The PDK used here is ASAP7 with modified .lib files: the timing, capacitance and power values were changed, while the .lef, .gds and wire RC files are unchanged. All results below are for the modified .lib, and differ from what the original PDK gives.

--- config.mk ---
export PLATFORM = asap7
export DESIGN_NAME = noise_est_sequencer
export DESIGN_NICKNAME = d
export VERILOG_FILES = /design/src/rtl/noise_est_sequencer.sv
export SDC_FILE = /design/constraint.sdc
export NUM_CORES = 1
export LEC_CHECK = 0
export BC_NLDM_LIB_FILES = /design/modified/asap7sc7p5t_AO_RVT_FF_nldm_211120.lib /design/modified/asap7sc7p5t_INVBUF_RVT_FF_nldm_220122.lib /design/modified/asap7sc7p5t_OA_RVT_FF_nldm_211120.lib /design/modified/asap7sc7p5t_SIMPLE_RVT_FF_nldm_211120.lib /design/modified/asap7sc7p5t_SEQ_RVT_FF_nldm_220123.lib
export BUFFER_PORTS_ARGS = -buffer_cell BUFx2_ASAP7_75t_R
export CORE_ASPECT_RATIO = 1.2
export CORE_UTILIZATION = 50
export CORNER = BC
export CTS_CLUSTER_SIZE = 28
export DETAILED_ROUTE_END_ITERATION = 7
export PLACE_DENSITY = 0.78
export SLEW_MARGIN = 20
export SYNTH_ARGS = -nofsm -noshare
export SYNTH_HDL_FRONTEND = slang
export SYNTH_SLANG_ARGS = --single-unit
--- constraint.sdc ---
# times in ps, capacitances in fF
create_clock -name clk -period 540 [get_ports clk]
set_input_delay 108 -clock clk [delete_from_list [all_inputs] [get_ports clk]]
set_output_delay 108 -clock clk [all_outputs]
set_load 2 [all_outputs]
--- src/rtl/noise_est_sequencer.sv ---
// Noise-estimator sequencer: frames the incoming pixel stream into blocks for
// an external noise estimator, then waits (bounded) for the frame result.
module noise_est_sequencer #(
  parameter int unsigned DATA_WIDTH       = 8,
  parameter int unsigned TOTAL_SAMPLES    = 4,
  parameter int unsigned BLOCKS_PER_FRAME = 4,
  parameter int unsigned TIMEOUT_CYCLES   = 1024
) (
  input  logic                    clk,
  input  logic                    rst,
  input  logic                    frame_start,
  input  logic [DATA_WIDTH-1:0]   pix_in,
  input  logic                    pix_valid,
  output logic                    pix_ready,
  output logic                    ne_start_of_frame,
  output logic                    ne_end_of_frame,
  output logic                    ne_start_data,
  output logic                    ne_end_data,
  output logic                    ne_data_valid,
  output logic [DATA_WIDTH-1:0]   ne_data,
  input  logic [2*DATA_WIDTH-1:0] estimated_noise,
  input  logic                    estimated_noise_ready,
  output logic [2*DATA_WIDTH-1:0] noise_out,
  output logic                    noise_valid,
  output logic                    busy,
  output logic                    timeout_err,
  output logic [15:0]             frames_done
);

  localparam int unsigned SW = $clog2(TOTAL_SAMPLES + 1);
  localparam int unsigned BW = $clog2(BLOCKS_PER_FRAME + 1);
  localparam int unsigned TW = $clog2(TIMEOUT_CYCLES + 1);

  typedef enum logic [2:0] {IDLE, START, DATA, END, WAIT_RES} state_t;

  state_t        state;
  logic [SW-1:0] sample_cnt;
  logic [BW-1:0] block_cnt;
  logic [TW-1:0] wait_cnt;

  // Single-process FSM; every output is a register updated with the state
  // being entered so it is valid for the whole cycle spent in that state.
  always_ff @(posedge clk or posedge rst) begin
    if (rst) begin
      state             <= IDLE;
      sample_cnt        <= '0;
      block_cnt         <= '0;
      wait_cnt          <= '0;
      pix_ready         <= 1'b0;
      ne_start_of_frame <= 1'b0;
      ne_end_of_frame   <= 1'b0;
      ne_start_data     <= 1'b0;
      ne_end_data       <= 1'b0;
      ne_data_valid     <= 1'b0;
      ne_data           <= '0;
      noise_out         <= '0;
      noise_valid       <= 1'b0;
      busy              <= 1'b0;
      timeout_err       <= 1'b0;
      frames_done       <= '0;
    end else begin
      ne_start_of_frame <= 1'b0;
      ne_start_data     <= 1'b0;
      ne_end_data       <= 1'b0;
      ne_data_valid     <= 1'b0;
      noise_valid       <= 1'b0;

      case (state)
        IDLE: begin
          if (frame_start) begin
            state             <= START;
            busy              <= 1'b1;
            timeout_err       <= 1'b0;
            ne_start_data     <= 1'b1;
            ne_start_of_frame <= (block_cnt == '0);
            ne_end_of_frame   <= (BLOCKS_PER_FRAME == 1);
          end
        end

        START: begin
          state     <= DATA;
          pix_ready <= 1'b1;
        end

        DATA: begin
          if (pix_valid) begin
            ne_data       <= pix_in;
            ne_data_valid <= 1'b1;
            sample_cnt    <= SW'(sample_cnt + SW'(1));
            if (sample_cnt == SW'(TOTAL_SAMPLES - 1)) begin
              state       <= END;
              pix_ready   <= 1'b0;
              ne_end_data <= 1'b1;
            end
          end
        end

        END: begin
          sample_cnt <= '0;
          if (block_cnt != BW'(BLOCKS_PER_FRAME - 1)) begin
            block_cnt       <= BW'(block_cnt + BW'(1));
            state           <= START;
            ne_start_data   <= 1'b1;
            ne_end_of_frame <= (BW'(block_cnt + BW'(1)) == BW'(BLOCKS_PER_FRAME - 1));
          end else begin
            block_cnt       <= '0;
            state           <= WAIT_RES;
            ne_end_of_frame <= 1'b0;
            wait_cnt        <= '0;
          end
        end

        WAIT_RES: begin
          if (estimated_noise_ready) begin
            noise_out   <= estimated_noise;
            noise_valid <= 1'b1;
            frames_done <= frames_done + 16'd1;
            state       <= IDLE;
            busy        <= 1'b0;
          end else if (wait_cnt == TW'(TIMEOUT_CYCLES - 1)) begin
            timeout_err <= 1'b1;
            state       <= IDLE;
            busy        <= 1'b0;
          end else begin
            wait_cnt <= TW'(wait_cnt + TW'(1));
          end
        end

        default: begin
          state     <= IDLE;
          busy      <= 1'b0;
          pix_ready <= 1'b0;
        end
      endcase
    end
  end

endmodule

--- asap7_excerpts/config.mk ---
# From asap7/config.mk (excerpt)
# The design's config.mk overrides what is set with ?=.
export DONT_USE_CELLS          = *x1p*_ASAP7* *xp*_ASAP7*
export DONT_USE_CELLS          += SDF* ICG*
export IO_PLACER_H             ?= M4
export IO_PLACER_V             ?= M5
export MIN_ROUTING_LAYER       ?= M2
export MIN_CLK_ROUTING_LAYER   ?= M4
export MAX_ROUTING_LAYER       ?= M7
--- asap7_excerpts/tech.lef ---
# From asap7/lef/asap7_tech_1x_201209.lef (excerpt)
LAYER M2
  TYPE ROUTING ;
  DIRECTION HORIZONTAL ;
  WIDTH 0.018 ;
  PITCH 0.045 0.036 ;
END M2
LAYER M3
  TYPE ROUTING ;
  DIRECTION VERTICAL ;
  PITCH 0.036 ;
  WIDTH 0.018 ;
END M3
LAYER M4
  TYPE ROUTING ;
  DIRECTION HORIZONTAL ;
  PITCH 0.048 ;
  WIDTH 0.024 ;
END M4
LAYER M5
  TYPE ROUTING ;
  DIRECTION VERTICAL ;
  PITCH 0.048 ;
  WIDTH 0.024 ;
END M5
LAYER M6
  TYPE ROUTING ;
  DIRECTION HORIZONTAL ;
  PITCH 0.064 ;
  WIDTH 0.032 ;
END M6
LAYER M7
  TYPE ROUTING ;
  DIRECTION VERTICAL ;
  PITCH 0.064 ;
  WIDTH 0.032 ;
  TYPE ROUTING ;
  DIRECTION VERTICAL ;
END M7
# From asap7/lef/asap7sc7p5t_28_R_1x_220121a.lef (excerpt)
SITE asap7sc7p5t
  CLASS CORE ;
  SIZE 0.054 BY 0.270 ;
END asap7sc7p5t
--- asap7_excerpts/setRC.tcl ---
# From asap7/setRC.tcl (excerpt)
# kohm/um and fF/um, for estimates until the routed wires are extracted.
set_layer_rc -layer M2 -resistance 4.62311E-02 -capacitance 1.84542E-01
set_layer_rc -layer M3 -resistance 3.63251E-02 -capacitance 1.53955E-01
set_layer_rc -layer M4 -resistance 2.03083E-02 -capacitance 1.89434E-01
set_layer_rc -layer M5 -resistance 1.93005E-02 -capacitance 1.71593E-01
set_layer_rc -layer M6 -resistance 1.18619E-02 -capacitance 1.76146E-01
set_layer_rc -layer M7 -resistance 1.25311E-02 -capacitance 1.47030E-01
set_wire_rc -signal -resistance 3.23151E-02 -capacitance 1.73323E-01
set_wire_rc -clock -resistance 5.13971E-02 -capacitance 1.44549E-01
--- asap7_excerpts/modified/cells.lib ---
/* modified .lib (not the original values) */
/* An excerpt, not the whole library; the values are the modified ones that the flow read. It holds,
   for a selection of cell families, the type with the most instances after synthesis (run 1). It
   also covers part of the worst setup path after synthesis (run 1). Delay tables are given for some
   arcs of that path, cut to the rows and columns near its slews and loads. Further tables are
   examples, with their first few index points only. Units and nominal conditions, the same in each
   file, are given once. Other cells, attributes and tables are omitted. */
/* /design/modified/asap7sc7p5t_AO_RVT_FF_nldm_211120.lib (modified) */
library (asap7sc7p5t_AO_RVT_FF_nldm_211120) {
  delay_model : table_lookup;
  capacitive_load_unit (1,ff);
  leakage_power_unit : "1pW";
  time_unit : "1ps";
  voltage_unit : "1V";
  nom_voltage : 0.77;
  lu_table_template (delay_template_7x7_x1) {
    variable_1 : input_net_transition;
    variable_2 : total_output_net_capacitance;
  }
  cell (AO21x1_ASAP7_75t_R) {
    area : 0.08748;
    leakage_power () {
      value : 220.621;
    }
    pin (Y) {
      direction : output;
      function : "(A1 * A2) + (B)";
    }
    pin (A1) {
      direction : input;
      capacitance : 0.613808;
    }
    pin (A2) {
      direction : input;
      capacitance : 0.627831;
    }
    pin (B) {
      direction : input;
      capacitance : 0.628118;
    }
  }
  cell (AO21x2_ASAP7_75t_R) {
    area : 0.10206;
    pin (Y) {
      direction : output;
      function : "(A1 * A2) + (B)";
      timing () {
        related_pin : "A1";
        timing_sense : positive_unate;
        timing_type : combinational;
        cell_fall (delay_template_7x7_x1) {
          index_1 ("10, 20, 40");
          index_2 ("1.44, 2.88");
          values ( \
            "31.3202, 35.448", \
            "36.6068, 40.6634", \
            "45.2159, 49.4388" \
          );
        }
      }
    }
    pin (A1) {
      direction : input;
      capacitance : 0.613439;
    }
    pin (A2) {
      direction : input;
      capacitance : 0.629202;
    }
    pin (B) {
      direction : input;
      capacitance : 0.629453;
    }
  }
}
/* /design/modified/asap7sc7p5t_INVBUF_RVT_FF_nldm_220122.lib (modified) */
library (asap7sc7p5t_INVBUF_RVT_FF_nldm_211120) {
  lu_table_template (delay_template_7x7_x1) {
    variable_1 : input_net_transition;
    variable_2 : total_output_net_capacitance;
  }
  power_lut_template (power_template_7x7_x1) {
    variable_1 : input_transition_time;
    variable_2 : total_output_net_capacitance;
  }
  cell (BUFx2_ASAP7_75t_R) {
    area : 0.0729;
    leakage_power () {
      value : 221.795;
    }
    pin (Y) {
      direction : output;
      function : "A";
    }
    pin (A) {
      direction : input;
      capacitance : 0.507797;
    }
  }
  cell (BUFx6f_ASAP7_75t_R) {
    area : 0.1458;
    pin (Y) {
      direction : output;
      function : "A";
      timing () {
        related_pin : "A";
        timing_sense : positive_unate;
        timing_type : combinational;
        cell_fall (delay_template_7x7_x1) {
          index_1 ("5, 10, 20");
          index_2 ("2.88, 5.76");
          values ( \
            "22.8577, 26.0543", \
            "26.1956, 29.3688", \
            "32.2236, 35.446" \
          );
        }
      }
    }
    pin (A) {
      direction : input;
      capacitance : 1.17318;
    }
  }
  cell (INVx1_ASAP7_75t_R) {
    area : 0.04374;
    leakage_power () {
      value : 57.4045;
    }
    pin (Y) {
      direction : output;
      function : "!A";
      internal_power () {
        related_pin : "A";
        rise_power (power_template_7x7_x1) {
          index_1 ("5, 10");
          index_2 ("0.72, 1.44, 2.88");
          values ( \
            "0.223243, 0.22992, 0.235398", \
            "0.214945, 0.218963, 0.22303" \
          );
        }
      }
    }
    pin (A) {
      direction : input;
      capacitance : 0.875156;
    }
  }
  cell (INVx6_ASAP7_75t_R) {
    area : 0.11664;
    pin (Y) {
      direction : output;
      function : "!A";
      timing () {
        related_pin : "A";
        timing_sense : negative_unate;
        timing_type : combinational;
        cell_fall (delay_template_7x7_x1) {
          index_1 ("20, 40, 80");
          index_2 ("5.76, 11.52");
          values ( \
            "11.3785, 16.01", \
            "14.2829, 20.4842", \
            "17.7551, 26.0168" \
          );
        }
      }
    }
    pin (A) {
      direction : input;
      capacitance : 4.94916;
    }
  }
}
/* /design/modified/asap7sc7p5t_OA_RVT_FF_nldm_211120.lib (modified) */
library (asap7sc7p5t_OA_RVT_FF_nldm_211120) {
  lu_table_template (delay_template_7x7_x1) {
    variable_1 : input_net_transition;
    variable_2 : total_output_net_capacitance;
  }
  power_lut_template (power_template_7x7_x1) {
    variable_1 : input_transition_time;
    variable_2 : total_output_net_capacitance;
  }
  cell (OA21x2_ASAP7_75t_R) {
    area : 0.10206;
    leakage_power () {
      value : 164.566;
    }
    pin (Y) {
      direction : output;
      function : "(A1 * B) + (A2 * B)";
      timing () {
        related_pin : "A1";
        timing_sense : positive_unate;
        timing_type : combinational;
        cell_rise (delay_template_7x7_x1) {
          index_1 ("5, 10");
          index_2 ("1.44, 2.88");
          values ( \
            "24.4592, 28.4166", \
            "26.7446, 30.703" \
          );
        }
      }
      internal_power () {
        related_pin : "B";
        when : "(!A1 * A2)";
        rise_power (power_template_7x7_x1) {
          index_1 ("5, 10, 20");
          index_2 ("1.44, 2.88");
          values ( \
            "0.223311, 0.233645", \
            "0.217243, 0.226891", \
            "0.212351, 0.219256" \
          );
        }
      }
    }
    pin (A1) {
      direction : input;
      capacitance : 0.562705;
    }
    pin (A2) {
      direction : input;
      capacitance : 0.590126;
    }
    pin (B) {
      direction : input;
      capacitance : 0.579052;
    }
  }
}
/* /design/modified/asap7sc7p5t_SIMPLE_RVT_FF_nldm_211120.lib (modified) */
library (asap7sc7p5t_SIMPLE_RVT_FF_nldm_250407) {
  lu_table_template (delay_template_7x7) {
    variable_1 : input_net_transition;
    variable_2 : total_output_net_capacitance;
  }
  cell (AND2x2_ASAP7_75t_R) {
    area : 0.08748;
    cell_leakage_power : 139.826;
    leakage_power () {
      value : 139.826;
    }
    pin (Y) {
      direction : output;
      function : "(A * B)";
    }
    pin (A) {
      direction : input;
      capacitance : 0.480698;
    }
    pin (B) {
      direction : input;
      capacitance : 0.490459;
    }
  }
  cell (AND2x4_ASAP7_75t_R) {
    area : 0.1458;
    pin (Y) {
      direction : output;
      function : "(A * B)";
      timing () {
        related_pin : "B";
        timing_sense : positive_unate;
        timing_type : combinational;
        cell_rise (delay_template_7x7) {
          index_1 ("40, 80");
          index_2 ("5.76, 11.52, 23.04");
          values ( \
            "36.9252, 43.6863, 56.1148", \
            "43.6867, 50.4695, 62.7915" \
          );
        }
      }
    }
    pin (A) {
      direction : input;
      capacitance : 0.959047;
    }
    pin (B) {
      direction : input;
      capacitance : 0.924205;
    }
  }
  cell (NAND2x1_ASAP7_75t_R) {
    area : 0.08748;
    cell_leakage_power : 123.409;
    leakage_power () {
      value : 123.409;
    }
    pin (Y) {
      direction : output;
      function : "(!A) + (!B)";
    }
    pin (A) {
      direction : input;
      capacitance : 0.960292;
    }
    pin (B) {
      direction : input;
      capacitance : 0.961689;
    }
  }
  cell (NAND2x2_ASAP7_75t_R) {
    area : 0.1458;
    pin (Y) {
      direction : output;
      function : "(!A) + (!B)";
      timing () {
        related_pin : "A";
        timing_sense : negative_unate;
        timing_type : combinational;
        cell_rise (delay_template_7x7) {
          index_1 ("10, 20, 40");
          index_2 ("1.44, 2.88, 5.76, 11.52");
          values ( \
            "18.6972, 22.757, 30.6398, 46.0876", \
            "24.4504, 29.3098, 37.5338, 53.03", \
            "32.7548, 39.0044, 49.7286, 67.034" \
          );
        }
      }
    }
    pin (A) {
      direction : input;
      capacitance : 1.86819;
    }
    pin (B) {
      direction : input;
      capacitance : 1.97737;
    }
  }
  cell (NOR2x1_ASAP7_75t_R) {
    area : 0.08748;
    cell_leakage_power : 98.168;
    leakage_power () {
      value : 98.168;
    }
    pin (Y) {
      direction : output;
      function : "(!A * !B)";
      timing () {
        related_pin : "A";
        timing_sense : negative_unate;
        timing_type : combinational;
        cell_rise (delay_template_7x7) {
          index_1 ("5, 10, 20");
          index_2 ("0.72, 1.44");
          values ( \
            "9.47291, 12.1103", \
            "11.1745, 13.896", \
            "13.3666, 16.6115" \
          );
        }
      }
    }
    pin (A) {
      direction : input;
      capacitance : 1.06765;
    }
    pin (B) {
      direction : input;
      capacitance : 1.08211;
    }
  }
  cell (OR2x2_ASAP7_75t_R) {
    area : 0.08748;
    cell_leakage_power : 269.133;
    leakage_power () {
      value : 269.133;
    }
    pin (Y) {
      direction : output;
      function : "(A) + (B)";
    }
    pin (A) {
      direction : input;
      capacitance : 0.528189;
    }
    pin (B) {
      direction : input;
      capacitance : 0.526279;
    }
  }
  cell (OR4x2_ASAP7_75t_R) {
    area : 0.11664;
    pin (Y) {
      direction : output;
      function : "(A) + (B) + (C) + (D)";
      timing () {
        related_pin : "B";
        timing_sense : positive_unate;
        timing_type : combinational;
        cell_fall (delay_template_7x7) {
          index_1 ("10, 20, 40");
          index_2 ("2.88, 5.76");
          values ( \
            "43.6517, 50.3671", \
            "46.3533, 53.0668", \
            "52.0443, 58.7406" \
          );
        }
      }
    }
    pin (A) {
      direction : input;
      capacitance : 0.604397;
    }
    pin (B) {
      direction : input;
      capacitance : 0.564852;
    }
    pin (C) {
      direction : input;
      capacitance : 0.562748;
    }
    pin (D) {
      direction : input;
      capacitance : 0.579338;
    }
  }
  cell (TIEHIx1_ASAP7_75t_R) {
    area : 0.04374;
    cell_leakage_power : 2.38697;
    leakage_power () {
      value : 2.38697;
    }
    pin (H) {
      direction : output;
      function : "1";
    }
  }
  cell (XNOR2x2_ASAP7_75t_R) {
    area : 0.16038;
    cell_leakage_power : 368.932;
    leakage_power () {
      value : 368.932;
    }
    pin (Y) {
      direction : output;
      function : "(A * B) + (!A * !B)";
      timing () {
        related_pin : "A";
        timing_sense : non_unate;
        timing_type : combinational;
        cell_rise (delay_template_7x7) {
          index_1 ("5, 10, 20");
          index_2 ("1.44, 2.88, 5.76");
          values ( \
            "27.9927, 31.0536, 36.5492", \
            "29.5524, 32.6207, 38.1108", \
            "32.2824, 35.3468, 40.851" \
          );
        }
      }
    }
    pin (A) {
      direction : input;
      capacitance : 1.01731;
    }
    pin (B) {
      direction : input;
      capacitance : 0.95348;
    }
  }
}
/* /design/modified/asap7sc7p5t_SEQ_RVT_FF_nldm_220123.lib (modified) */
library (asap7sc7p5t_SEQ_RVT_FF_nldm_220123) {
  lu_table_template (delay_template_7x7) {
    variable_1 : input_net_transition;
    variable_2 : total_output_net_capacitance;
  }
  power_lut_template (passive_power_template_7x1) {
    variable_1 : input_transition_time;
  }
  cell (DFFASRHQNx1_ASAP7_75t_R) {
    area : 0.37908;
    leakage_power () {
      value : 352.741;
    }
    pin (QN) {
      direction : output;
      function : "IQN";
      timing () {
        related_pin : "CLK";
        timing_sense : non_unate;
        timing_type : rising_edge;
        cell_fall (delay_template_7x7) {
          index_1 ("5, 10");
          index_2 ("2.88, 5.76");
          values ( \
            "72.9403, 87.9682", \
            "75.3394, 90.3628" \
          );
        }
      }
    }
    pin (CLK) {
      direction : input;
      capacitance : 0.427679;
      internal_power () {
        when : "(!D * !RESETN * !SETN * !QN)";
        rise_power (passive_power_template_7x1) {
          index_1 ("5, 10");
          values ( \
            "0.52851, 0.520863" \
          );
        }
      }
    }
    pin (D) {
      direction : input;
      capacitance : 0.529915;
    }
    pin (RESETN) {
      direction : input;
      capacitance : 0.682473;
    }
    pin (SETN) {
      direction : input;
      capacitance : 0.989791;
    }
    ff (IQN,IQNN) {
      clear : "!SETN";
      clocked_on : "CLK";
      next_state : "!D";
      preset : "!RESETN";
    }
  }
}
(results with the modified .lib)
# Word level (Yosys, flattened, before mapping)
# Index checks and enable logic that the tools add are counted.
# word_totals
out_inout_bits	49
in_bits	29
wordCells	94
regBits	69
# op_classes
eq_ne	16
n_mux	39
add_sub_neg	4
bitwise_logic	2
reduce_logical	17
# op_table
operator	count
11-bit 2-to-1 mux	3
3-bit 2-to-1 mux	8
11-bit case mux with 2 select lines	1
1-bit 2-to-1 mux	20
16-bit by 1-bit adder with 16-bit output, second input constant	1
3-bit case mux with 5 select lines	1
2-bit != test, second input constant	7
3-bit by 2-bit == test with 1-bit output, second input constant	4
4-bit AND reduction	3
11-bit by 1-bit adder with 11-bit output, second input constant	1
11-bit by 10-bit == test with 1-bit output, second input constant	1
2-bit AND reduction	4
2-bit nonzero test	4
3-bit by 1-bit adder with 3-bit output, second input constant	2
3-bit logical NOT	2
1-bit case mux with 2 select lines	3
1-bit case mux with 3 select lines	2
3-bit case mux with 2 select lines	1
3-bit AND reduction	2
3-bit OR reduction	2
3-bit by 1-bit == test with 1-bit output, second input constant	1
3-bit == test, second input constant	1
3-bit by 2-bit != test with 1-bit output, second input constant	1
3-bit != test, second input constant	1
1-bit NOT	2

# Depth between registers and ports, before layout
# Gate-level depths: netlist (run 1).
# depth
word_depth	4
mapped_depth	8

# Least setup slack after synthesis (run 1)
# No wires, ideal clock.
# synth_timing
path_kind	register to register
from	reg wait_cnt[1]
to	reg wait_cnt[4]
path_buffers	1
stages_incl_launch_ff	9
path_slack_ps	170.1
synth_period_minus_slack_ps	369.9
required_ps	515.5
arrival_time_ps	345.4
path_cell_list	DFFASRHQNx1 > OR4x1 > BUFx6f > OR4x2 > NAND2x2 > AND2x4 > INVx6 > AO21x2 > NAND2x2
# synth_between
elab_chain_cells	4
word_cells_on_any_way	7
classes_between	1 x add/sub; 2 x eq/ne; 3 x mux; 1 x reduce/logical
# synth_lines
element	line	source
start, declared	39	logic [TW-1:0] wait_cnt;
start signal, assigned	125	wait_cnt <= TW'(wait_cnt + TW'(1));
11-bit by 1-bit adder with 11-bit output	125	
11-bit 2-to-1 mux	120	end else if (wait_cnt == TW'(TIMEOUT_CYCLES - 1)) begin
11-bit 2-to-1 mux	114	if (estimated_noise_ready) begin
11-bit case mux with 2 select lines	68	case (state)
# Several ways; a longest one is shown, not always the timed one. The select of a mux whose other input is x is not followed.
# A chain may end at the register's enable or synchronous reset.

# Worst setup path in the final report (run 1)
# layout_timing
from	reg state[0]
to	reg noise_out[9]
# layout_between
elab_chain_cells	2
# layout_lines
element	line	source
start, declared	36	state_t state;
start signal, assigned	45	state <= IDLE;
start signal, assigned	71	state <= START;
start signal, assigned	81	state <= DATA;
3-bit == test	68	
2-bit AND reduction (no source line)	--	
end signal, assigned	115	noise_out <= estimated_noise;
end, declared	23	output logic [2*DATA_WIDTH-1:0] noise_out,
# Every way passes these cells.

# The excerpt's cells in the synthesized netlist (run 1)
# synth_cell_usage
lib_cell	count	total_area_um2
INVx1	70	3.062
DFFASRHQNx1	69	26.157
OA21x2	34	3.470
OR2x2	28	2.449
XNOR2x2	18	2.887
AO21x1	13	1.137
NOR2x1	9	0.787
NAND2x1	7	0.612
AND2x2	6	0.525
BUFx2	6	0.437
NAND2x2	2	0.292
OR4x2	2	0.233
AND2x4	1	0.146
BUFx6f	1	0.146
INVx6	1	0.117
AO21x2	1	0.102
TIEHIx1	1	0.044
other types (16)	60	6.386
all cells	329	48.989

# Worst setup path after synthesis (run 1), arc by arc
# No wires, ideal clock.
# synth_path_start
path_kind	register to register
launch_clk_at_ps	0.0
# synth_path_arcs
lib_cell	arc	edge_in_out	input_slew_ps	load_fF	cell_delay_ps	t_out_ps
DFFASRHQNx1	CLK -> QN	rise -> fall	0.0	4.26	77.7	77.7
OR4x1	B -> Y	fall -> fall	52.1	1.17	44.0	121.8
BUFx6f	A -> Y	fall -> fall	16.8	5.42	33.1	154.9
OR4x2	B -> Y	fall -> fall	16.2	3.05	45.7	200.6
NAND2x2	A -> Y	fall -> rise	21.0	6.46	40.0	240.6
AND2x4	B -> Y	rise -> rise	53.0	7.28	40.9	281.5
INVx6	A -> Y	rise -> fall	24.2	4.09	10.5	292.1
AO21x2	A1 -> Y	fall -> fall	12.5	1.81	33.7	325.8
NAND2x2	A -> Y	fall -> rise	16.7	0.53	19.6	345.4
# synth_path_end
arrival_time_ps	345.4
required_ps	515.5
path_slack_ps	170.1

(results with the modified .lib)
==> impl_metrics.tcl, run 1 <==
set metrics [dict create \
    max_freq_mhz 2440 \
    hold_viol 0 \
    ys_seq_elements 69 \
    postCtsHoldBufs 0 \
    power.density_nw_per_um2 16400 \
    cts_tree "built" \
    mostFrequentLayoutCells "86 x BUFx2, 69 x INVx1, 69 x DFFASRHQNx1, 69 x TIEHIx1, 34 x OA21x2" \
    first_global_vias 3264 \
    start_util_pct 51.9 \
    cts-root-buf "BUFx2" \
    ioPinCount 78 \
    maxSlewHeadroom_pct 23.3 \
    cts_sinks 69 \
    ir_drop_mv 5.16 \
    period_share_pct 75.9 \
    fin_crit_ps 410 \
    clock_latency_ps 97 \
    syn_to_final_growth_pct 25.1 \
    place_hpwl_um 650 \
    fin_tns_setup_ps 0 \
    finalClockSkew_ps 8.77 \
    cts_resized 0 \
    die_w_um 11.0 \
    instances_no_fill 558 \
    rsz0062_at_grt "false" \
    maxCapViolCount 0 \
    postSynthAreaPerCell_um2 0.149 \
    fin_nets 504 \
    worstPathArrival_ps 503 \
    netlist_area_um2 49.0 \
    total_power_uw 1010 \
    synth_area_leaders "DFFASRHQNx1 53%, OA21x2 7.1%, INVx1 6.3%, XNOR2x2 5.9%, OR2x2 5.0%" \
    drtIter0Drc 37 \
    die-area_um2 142 \
    crit_path_end_kind "register" \
    hold_path_class "in2reg" \
    drc 0 \
    synthCells 329 \
    htree_levels 3 \
    crit_fanout 19 \
    slew_violations 0 \
    overflow 0 \
    grt_max_degree 58 \
    numCtsBuffers 9 \
    status "finished, final reports clean" \
    postRouteAntennaNets 0 \
    netlist-cell-type-count 33 \
    wirelength_m2_um 294 \
    wl_per_cell_um 1.54 \
    drive_above_1_share_pct 40.4 \
    yosysWarningCount 1 \
    worst_pin_slew_ps 245 \
    vias_per_cell 5.86 \
    critPathKind "reg2reg" \
    first_pass_iters 4 \
    power.leakage_uw 0.0643 \
    diodes 0 \
    synth_top_area_cell "DFFASRHQNx1" \
    cts_setup_buffers 0 \
    gp_congestion 0.528 \
    setup_violations 0 \
    critPathLaunchType "register" \
    wl_m4_um 79 \
    placed_cells 542 \
    clock_path_buffers 2 \
    yosysSeqAreaShare_pct 53.4 \
    yosysTopAreaCellShare_pct 53.4 \
    cp.required_ps 633 \
    final_common_cell "BUFx2" \
    m3_length_um 444 \
    grt_util_all_layers_pct 7.81 \
    vias 3268 \
    die-height_um 12.8 \
    port-buffer-count 77 \
    rows 39 \
    core_um2 94.4 \
    grt_pass1_wl_mm 1.44 \
    clk_pin_slew_ps 53 \
    routed_wirelength_um 862 \
]
## worst max-delay path: stages, from the launching register on
cell and delay [ps]:
DFFASRHQNx1 110, NAND2x1 80, OR3x1 74, INVx1 87, OA21x2 56
## synth_stat cells, drive strengths merged
master      n
AND2        7
AND3        3
AND4        5
AND5        1
AO21       14
AO32        1
AOI22       1
BUF        11
DFFASRHQN  69
INV        71
NAND2       9
NOR2        9
NOR3        2
OA21       34
OA211       1
OAI21       7
OAI22       2
OR2        29
OR3        18
OR4        13
OR5         1
TIEHI       1
XNOR2      18
XOR2        2
## kinds of logic (layout without fill, tap and decap cells)
group           count (synthesis)  in the layout  share of synthesized area (%)
flops                          69             69                           53.4
buf+inv                        82            165                           8.39
xor+xnor                       20             20                           6.55
simple gates                   97             97                           18.9
compound gates                 60             60                           12.6
other cells                     1             69                         0.0893
## cell type report
| class | count | area (um^2) |
|---|---|---|
| multi-input cells | 177 | 18.7 |
| repair buffers | 78 | 5.70 |
| flip-flops and latches | 69 | 26.2 |
| well taps | 78 | 2.27 |
| inverters | 71 | 3.19 |
| clock buffers | 14 | 2.08 |
| tie cells | 69 | 3.02 |
| clock inverters | 2 | 0.175 |
| fillers | 505 | 33.1 |
## where the power goes
group          total [uW]  switching, uW  internal, uW  leakage, uW
Combinational         327            140           188       0.0447
Clock                 185           69.2           116      0.00489
Sequential            495           61.6           434       0.0147
Total                1010            270           737       0.0643
## per-layer routing
layer  GRT usage [%]  vias up  share of wire, %
M1                 -     1261                 -
M2              15.5     1774                34
M3              16.2      181                52
M4              3.42       52               9.2
M5              3.33        0               5.1
M6                 0        0                 0
M7                 0        -                 0
## flip-flops by register name, indices dropped and copies added, names as in the netlist, 3 cells and up
signal       flops
block_cnt        3
state            3
wait_cnt        11
sample_cnt       3
frames_done     16
noise_out       16
ne_data          8
## final timing paths
check,startpoint,end,slack (ps),cells past startpoint
setup / recovery,state[0],noise_out[9],130,4
hold / removal,estimated_noise[4],noise_out[4],40,3
setup reg to reg,state[0],noise_out[9],130,4
hold reg to reg,timeout_err,timeout_err,60,1
max in group asynchronous,rst,ne_data[4],331,3
min in group asynchronous,rst,ne_data[7],41,2
## through the flow
stage	setup WS [ps]	utilization (%)	area, um^2	hold slack, ps
4_1_cts	128	64.9	61.3	38.2
3_5_place_dp	133	62.5	59.0	62.0
3_3_place_gp	148	62.5	59.0	61.4
6_report	130	64.9	61.3	40.4
2_1_floorplan	170	-	52.0	59.2
5_1_grt	109	64.9	61.3	32.5
Power figures use the tool's default switching activity.
==> inputs of run 2 (changes only) <==
==> constraint.sdc (replaced) <==
# times in ps, capacitances in fF
create_clock -name clk -period 415 [get_ports clk]
set_input_delay 83 -clock clk [delete_from_list [all_inputs] [get_ports clk]]
set_output_delay 83 -clock clk [all_outputs]
set_load 2 [all_outputs]
(results with the modified .lib)
==> impl_metrics.tcl, run 2 (synthesized netlist as in run 1, its figures left out) <==
set metrics [dict create \
    ioPinCount 78 \
    drc 0 \
    p_sw_uw 341 \
    cts-root-buf "BUFx2" \
    multi_input_area_um2 18.7 \
    critPathKind "reg2reg" \
    hold_ws_ps 9.57 \
    numCtsBuffers 9 \
    wl_per_cell_um 1.55 \
    clock_path_buffers 2 \
    mostFrequentLayoutCells "86 x BUFx2, 73 x INVx1, 69 x DFFASRHQNx1, 69 x TIEHIx1, 34 x OA21x2" \
    fin_crit_ps 365 \
    cts_sinks 69 \
    wl_m4_um 69 \
    slew_violations 0 \
    grt_util_all_layers_pct 7.71 \
    routed_wirelength_um 871 \
    postCtsHoldBufs 0 \
    m3_length_um 454 \
    clkPwrFrac_pct 14.1 \
    fillers 527 \
    crit_fanout 8 \
    seq_area_um2 26.2 \
    clk_pin_slew_ps 46 \
    worstPathArrival_ps 441 \
    port-buffer-count 77 \
    cts_tree "built" \
    final_common_cell "BUFx2" \
    total_power_uw 1250 \
    startpoint "wait_cnt[1]" \
    drtIter0Drc 50 \
    first_pass_iters 4 \
    ir_drop_mv 6.00 \
    worst_pin_slew_ps 216 \
    die-height_um 12.8 \
    cts_setup_buffers 0 \
    critPathLaunchType "register" \
    finalClockSkew_ps 6.58 \
    vias_per_cell 5.93 \
    drive_above_1_share_pct 40.0 \
    crit_path_end_kind "register" \
    postRouteAntennaNets 0 \
    maxSlewHeadroom_pct 32.4 \
    htree_levels 3 \
    grt_pass1_wl_mm 1.43 \
    die_w_um 11.0 \
    vias 3329 \
    wirelength_m2_um 304 \
    finalWorstSetupSlack_ps 50.4 \
    max_freq_mhz 2740 \
    switching_share_pct 27.3 \
    power.leakage_uw 0.0635 \
    hold_path_class "in2async" \
    cts_resized 0 \
    grt_max_degree 70 \
    cp.required_ps 492 \
    fin_tns_setup_ps 0 \
    setup_violations 0 \
    status "finished, final reports clean" \
    overflow 0 \
    first_global_vias 3194 \
    power.density_nw_per_um2 20500 \
    gp_congestion 0.544 \
    syn_to_final_growth_pct 24.3 \
    rows 39 \
    p_int_uw 910 \
    maxCapViolCount 0 \
    timing.rr.start "wait_cnt[1]" \
    rsz0062_at_grt "false" \
    fin_nets 507 \
    diodes 0 \
    pre_cts_ws_ps 61.7 \
    core_um2 94.4 \
    die-area_um2 142 \
    clock_latency_ps 93 \
    largestRegisters "frames_done x16, noise_out x16, wait_cnt x11" \
    comb_power_share_pct 35.1 \
    place_hpwl_um 640 \
    hold_viol 0 \
    period_share_pct 87.9 \
    start_util_pct 51.9 \
    p_seq_share_pct 50.8 \
]
[run 2: metrics by stage]
step,instances,area [um^2],utilization [%]
2_1_floorplan,397,52.0,-
3_3_place_gp,545,59.3,62.8
3_5_place_dp,545,59.3,62.8
4_1_cts,561,60.9,64.5
5_1_grt,561,60.9,64.5
6_report,561,60.9,64.5
[run 2: final timing paths]
check	end	cells past startpoint	slack, ps
worst min register to register	timeout_err	1	61
min in group clk	noise_out[3]	3	22
worst min-delay path	ne_data[3]	2	10
max in group asynchronous	noise_out[10]	2	332
worst max-delay path	wait_cnt[4]	7	50
worst max register to register	wait_cnt[4]	7	50
[run 2: layer usage]
metal / track usage (%) / vias up / share of wire [%]
M7: 0 / - / 0
M2: 15.5 / 1854 / 35
M5: 3.33 / 0 / 4.9
M6: 0 / 0 / 0
M3: 16.2 / 150 / 52
M1: - / 1267 / -
M4: 2.77 / 58 / 7.9
[run 2: worst max-delay path, cell delays in order (launching register included)]
cell and delay [ps]:
DFFASRHQNx1 97, OR4x1 64, OR4x2 55, NAND2x2 27
AND2x4 36, INVx6 12, AO21x2 35, NAND2x2 20
[run 2: layout make-up]
class	count	share of cell area, %
clock inverters	4	0.287
flip-flops and latches	69	42.9
clock buffers	12	2.37
multi-input cells	177	30.7
inverters	71	5.27
well taps	78	3.73
tie cells	69	4.95
repair buffers	81	9.79
[run 2: power by group through the flow]
stage	Combinational, uW	Clock [uW]	Sequential, uW
floorplan	351	0	630
global placement	436	0	645
detailed placement	440	0	646
CTS	442	178	635
global route	460	186	642
finish	439	177	635
==> inputs of run 3 (changes only) <==
--- a/config.mk
+++ b/config.mk
@@ -7,12 +7,14 @@
 export LEC_CHECK = 0
 export BC_NLDM_LIB_FILES = /design/modified/asap7sc7p5t_AO_RVT_FF_nldm_211120.lib /design/modified/asap7sc7p5t_INVBUF_RVT_FF_nldm_220122.lib /design/modified/asap7sc7p5t_OA_RVT_FF_nldm_211120.lib /design/modified/asap7sc7p5t_SIMPLE_RVT_FF_nldm_211120.lib /design/modified/asap7sc7p5t_SEQ_RVT_FF_nldm_220123.lib
 export BUFFER_PORTS_ARGS = -buffer_cell BUFx2_ASAP7_75t_R
+export CELL_PAD_IN_SITES_DETAIL_PLACEMENT = 1
+export CELL_PAD_IN_SITES_GLOBAL_PLACEMENT = 1
 export CORE_ASPECT_RATIO = 1.2
-export CORE_UTILIZATION = 50
+export CORE_UTILIZATION = 44
 export CORNER = BC
 export CTS_CLUSTER_SIZE = 28
 export DETAILED_ROUTE_END_ITERATION = 7
-export PLACE_DENSITY = 0.78
+export PLACE_DENSITY = 0.84
 export SLEW_MARGIN = 20
 export SYNTH_ARGS = -nofsm -noshare
 export SYNTH_HDL_FRONTEND = slang
(results with the modified .lib)
==> impl_metrics.tcl, run 3 (synthesized netlist as in run 1, its figures left out) <==
set metrics [dict create \
    status "finished, final reports clean" \
    routed_wirelength_um 979 \
    clock_path_buffers 2 \
    syn_to_final_growth_pct 24.9 \
    diodes 0 \
    first_pass_iters 4 \
    vias_per_cell 5.77 \
    core_um2 108 \
    cts-root-buf "BUFx4" \
    timing.rr.start "wait_cnt[1]" \
    cts_setup_buffers 0 \
    worstHoldStart "estimated_noise[15]" \
    maxSlewHeadroom_pct 43.4 \
    crit_path_end_kind "register" \
    worst_pin_slew_ps 181 \
    reg2reg_depth 7 \
    max_freq_mhz 2700 \
    finalClockSkew_ps 4.45 \
    fin_nets 506 \
    clk_pin_slew_ps 34 \
    place_hpwl_um 739 \
    htree_levels 3 \
    worstPathArrival_ps 446 \
    drtIter0Drc 63 \
    gp_congestion 0.522 \
    die-height_um 13.6 \
    postLayoutCoreUtil_pct 56.5 \
    overflow 0 \
    critPathKind "reg2reg" \
    die_w_um 11.6 \
    cts_sinks 69 \
    ir_drop_mv 8.28 \
    wl_per_cell_um 1.73 \
    instances_no_fill 566 \
    hold_viol 0 \
    fin_tns_setup_ps 0 \
    holdPathEnd "noise_out[15]" \
    placed_cells 550 \
    grt_max_degree 70 \
    postRouteAntennaNets 0 \
    clock_latency_ps 96 \
    grt_pass1_wl_mm 1.57 \
    ioPinCount 78 \
    slew_violations 0 \
    cts_tree "built" \
    largestRegisters "frames_done x16, noise_out x16, wait_cnt x11" \
    hold_path_class "in2reg" \
    setup_violations 0 \
    cts_resized 0 \
    power.leakage_uw 0.0640 \
    critPathLaunchType "register" \
    cp.required_ps 490 \
    die-area_um2 158 \
    fin_crit_ps 371 \
    mostFrequentLayoutCells "77 x BUFx2, 69 x INVx1, 69 x DFFASRHQNx1, 69 x TIEHIx1, 34 x OA21x2" \
    postCtsHoldBufs 0 \
    timing.rr.end "wait_cnt[4]" \
    worst-r2r-setup-slack_ps 44 \
    vias 3266 \
    power.density_nw_per_um2 20800 \
    crit_fanout 8 \
    start_util_pct 45.2 \
    rsz0062_at_grt "false" \
    rows 42 \
    drive_above_1_share_pct 40.7 \
    numCtsBuffers 9 \
    grt_util_all_layers_pct 7.79 \
    maxCapViolCount 0 \
    hold_depth 3 \
    port-buffer-count 77 \
    drc 0 \
    first_global_vias 3265 \
    final_common_cell "BUFx2" \
    period_share_pct 89.3 \
]
## run 3: per-layer routing
metal | vias to the layer above | GRT usage, % | share of wire [%] | wire, um
M2 | 1804 | 15.9 | 37 | 363
M1 | 1265 | - | - | -
M5 | 0 | 3.31 | 5.2 | 51
M6 | 0 | 0 | 0 | 0
M4 | 57 | 2.57 | 5.7 | 56
M3 | 140 | 16.3 | 52 | 508
M7 | - | 0 | 0 | 0
## run 3: per-stage QoR
step	total power [uW]	worst slack (ps)	hold slack [ps]	instance area, um^2
after floorplan	981	45.1	59.2	52.0
final	1270	44.4	19.8	61.2
after CTS	1280	46.1	18.7	61.2
after global placement	1080	56.6	61.7	59.4
after global routing	1310	35.3	13.2	61.2
after detailed placement	1090	54.4	62.2	59.4
## run 3: worst max path at each step
stage,from,end,slack (ps),depth (start not counted)
floorplan,wait_cnt[1],wait_cnt[4],45,8
global placement,wait_cnt[1],wait_cnt[4],57,7
detailed placement,wait_cnt[1],wait_cnt[4],54,7
CTS,state[0],wait_cnt[6],46,5
global route,state[0],wait_cnt[6],35,5
finish,wait_cnt[1],wait_cnt[4],44,7
## run 3: worst max-delay path, stage by stage, from the launching register on
cell,delay (ps)
DFFASRHQNx1,94
OR4x1,66
OR4x2,57
NAND2x2,27
AND2x4,37
INVx6,12
AO21x2,35
NAND2x2,21
## run 3: layout make-up
class / instances / area (um^2)
fillers: 780 / 47.2
clock buffers: 11 / 1.47
flip-flops and latches: 69 / 26.2
inverters: 71 / 3.21
tie cells: 69 / 3.02
well taps: 84 / 2.45
clock inverters: 5 / 0.350
multi-input cells: 177 / 18.7
repair buffers: 80 / 5.88
## run 3: where the power goes
part	switching, uW	total [uW]	leakage [uW]	internal, uW
registers	79.5	642	0.0147	562
clock network	89.8	199	0.00356	109
logic	185	431	0.0457	246
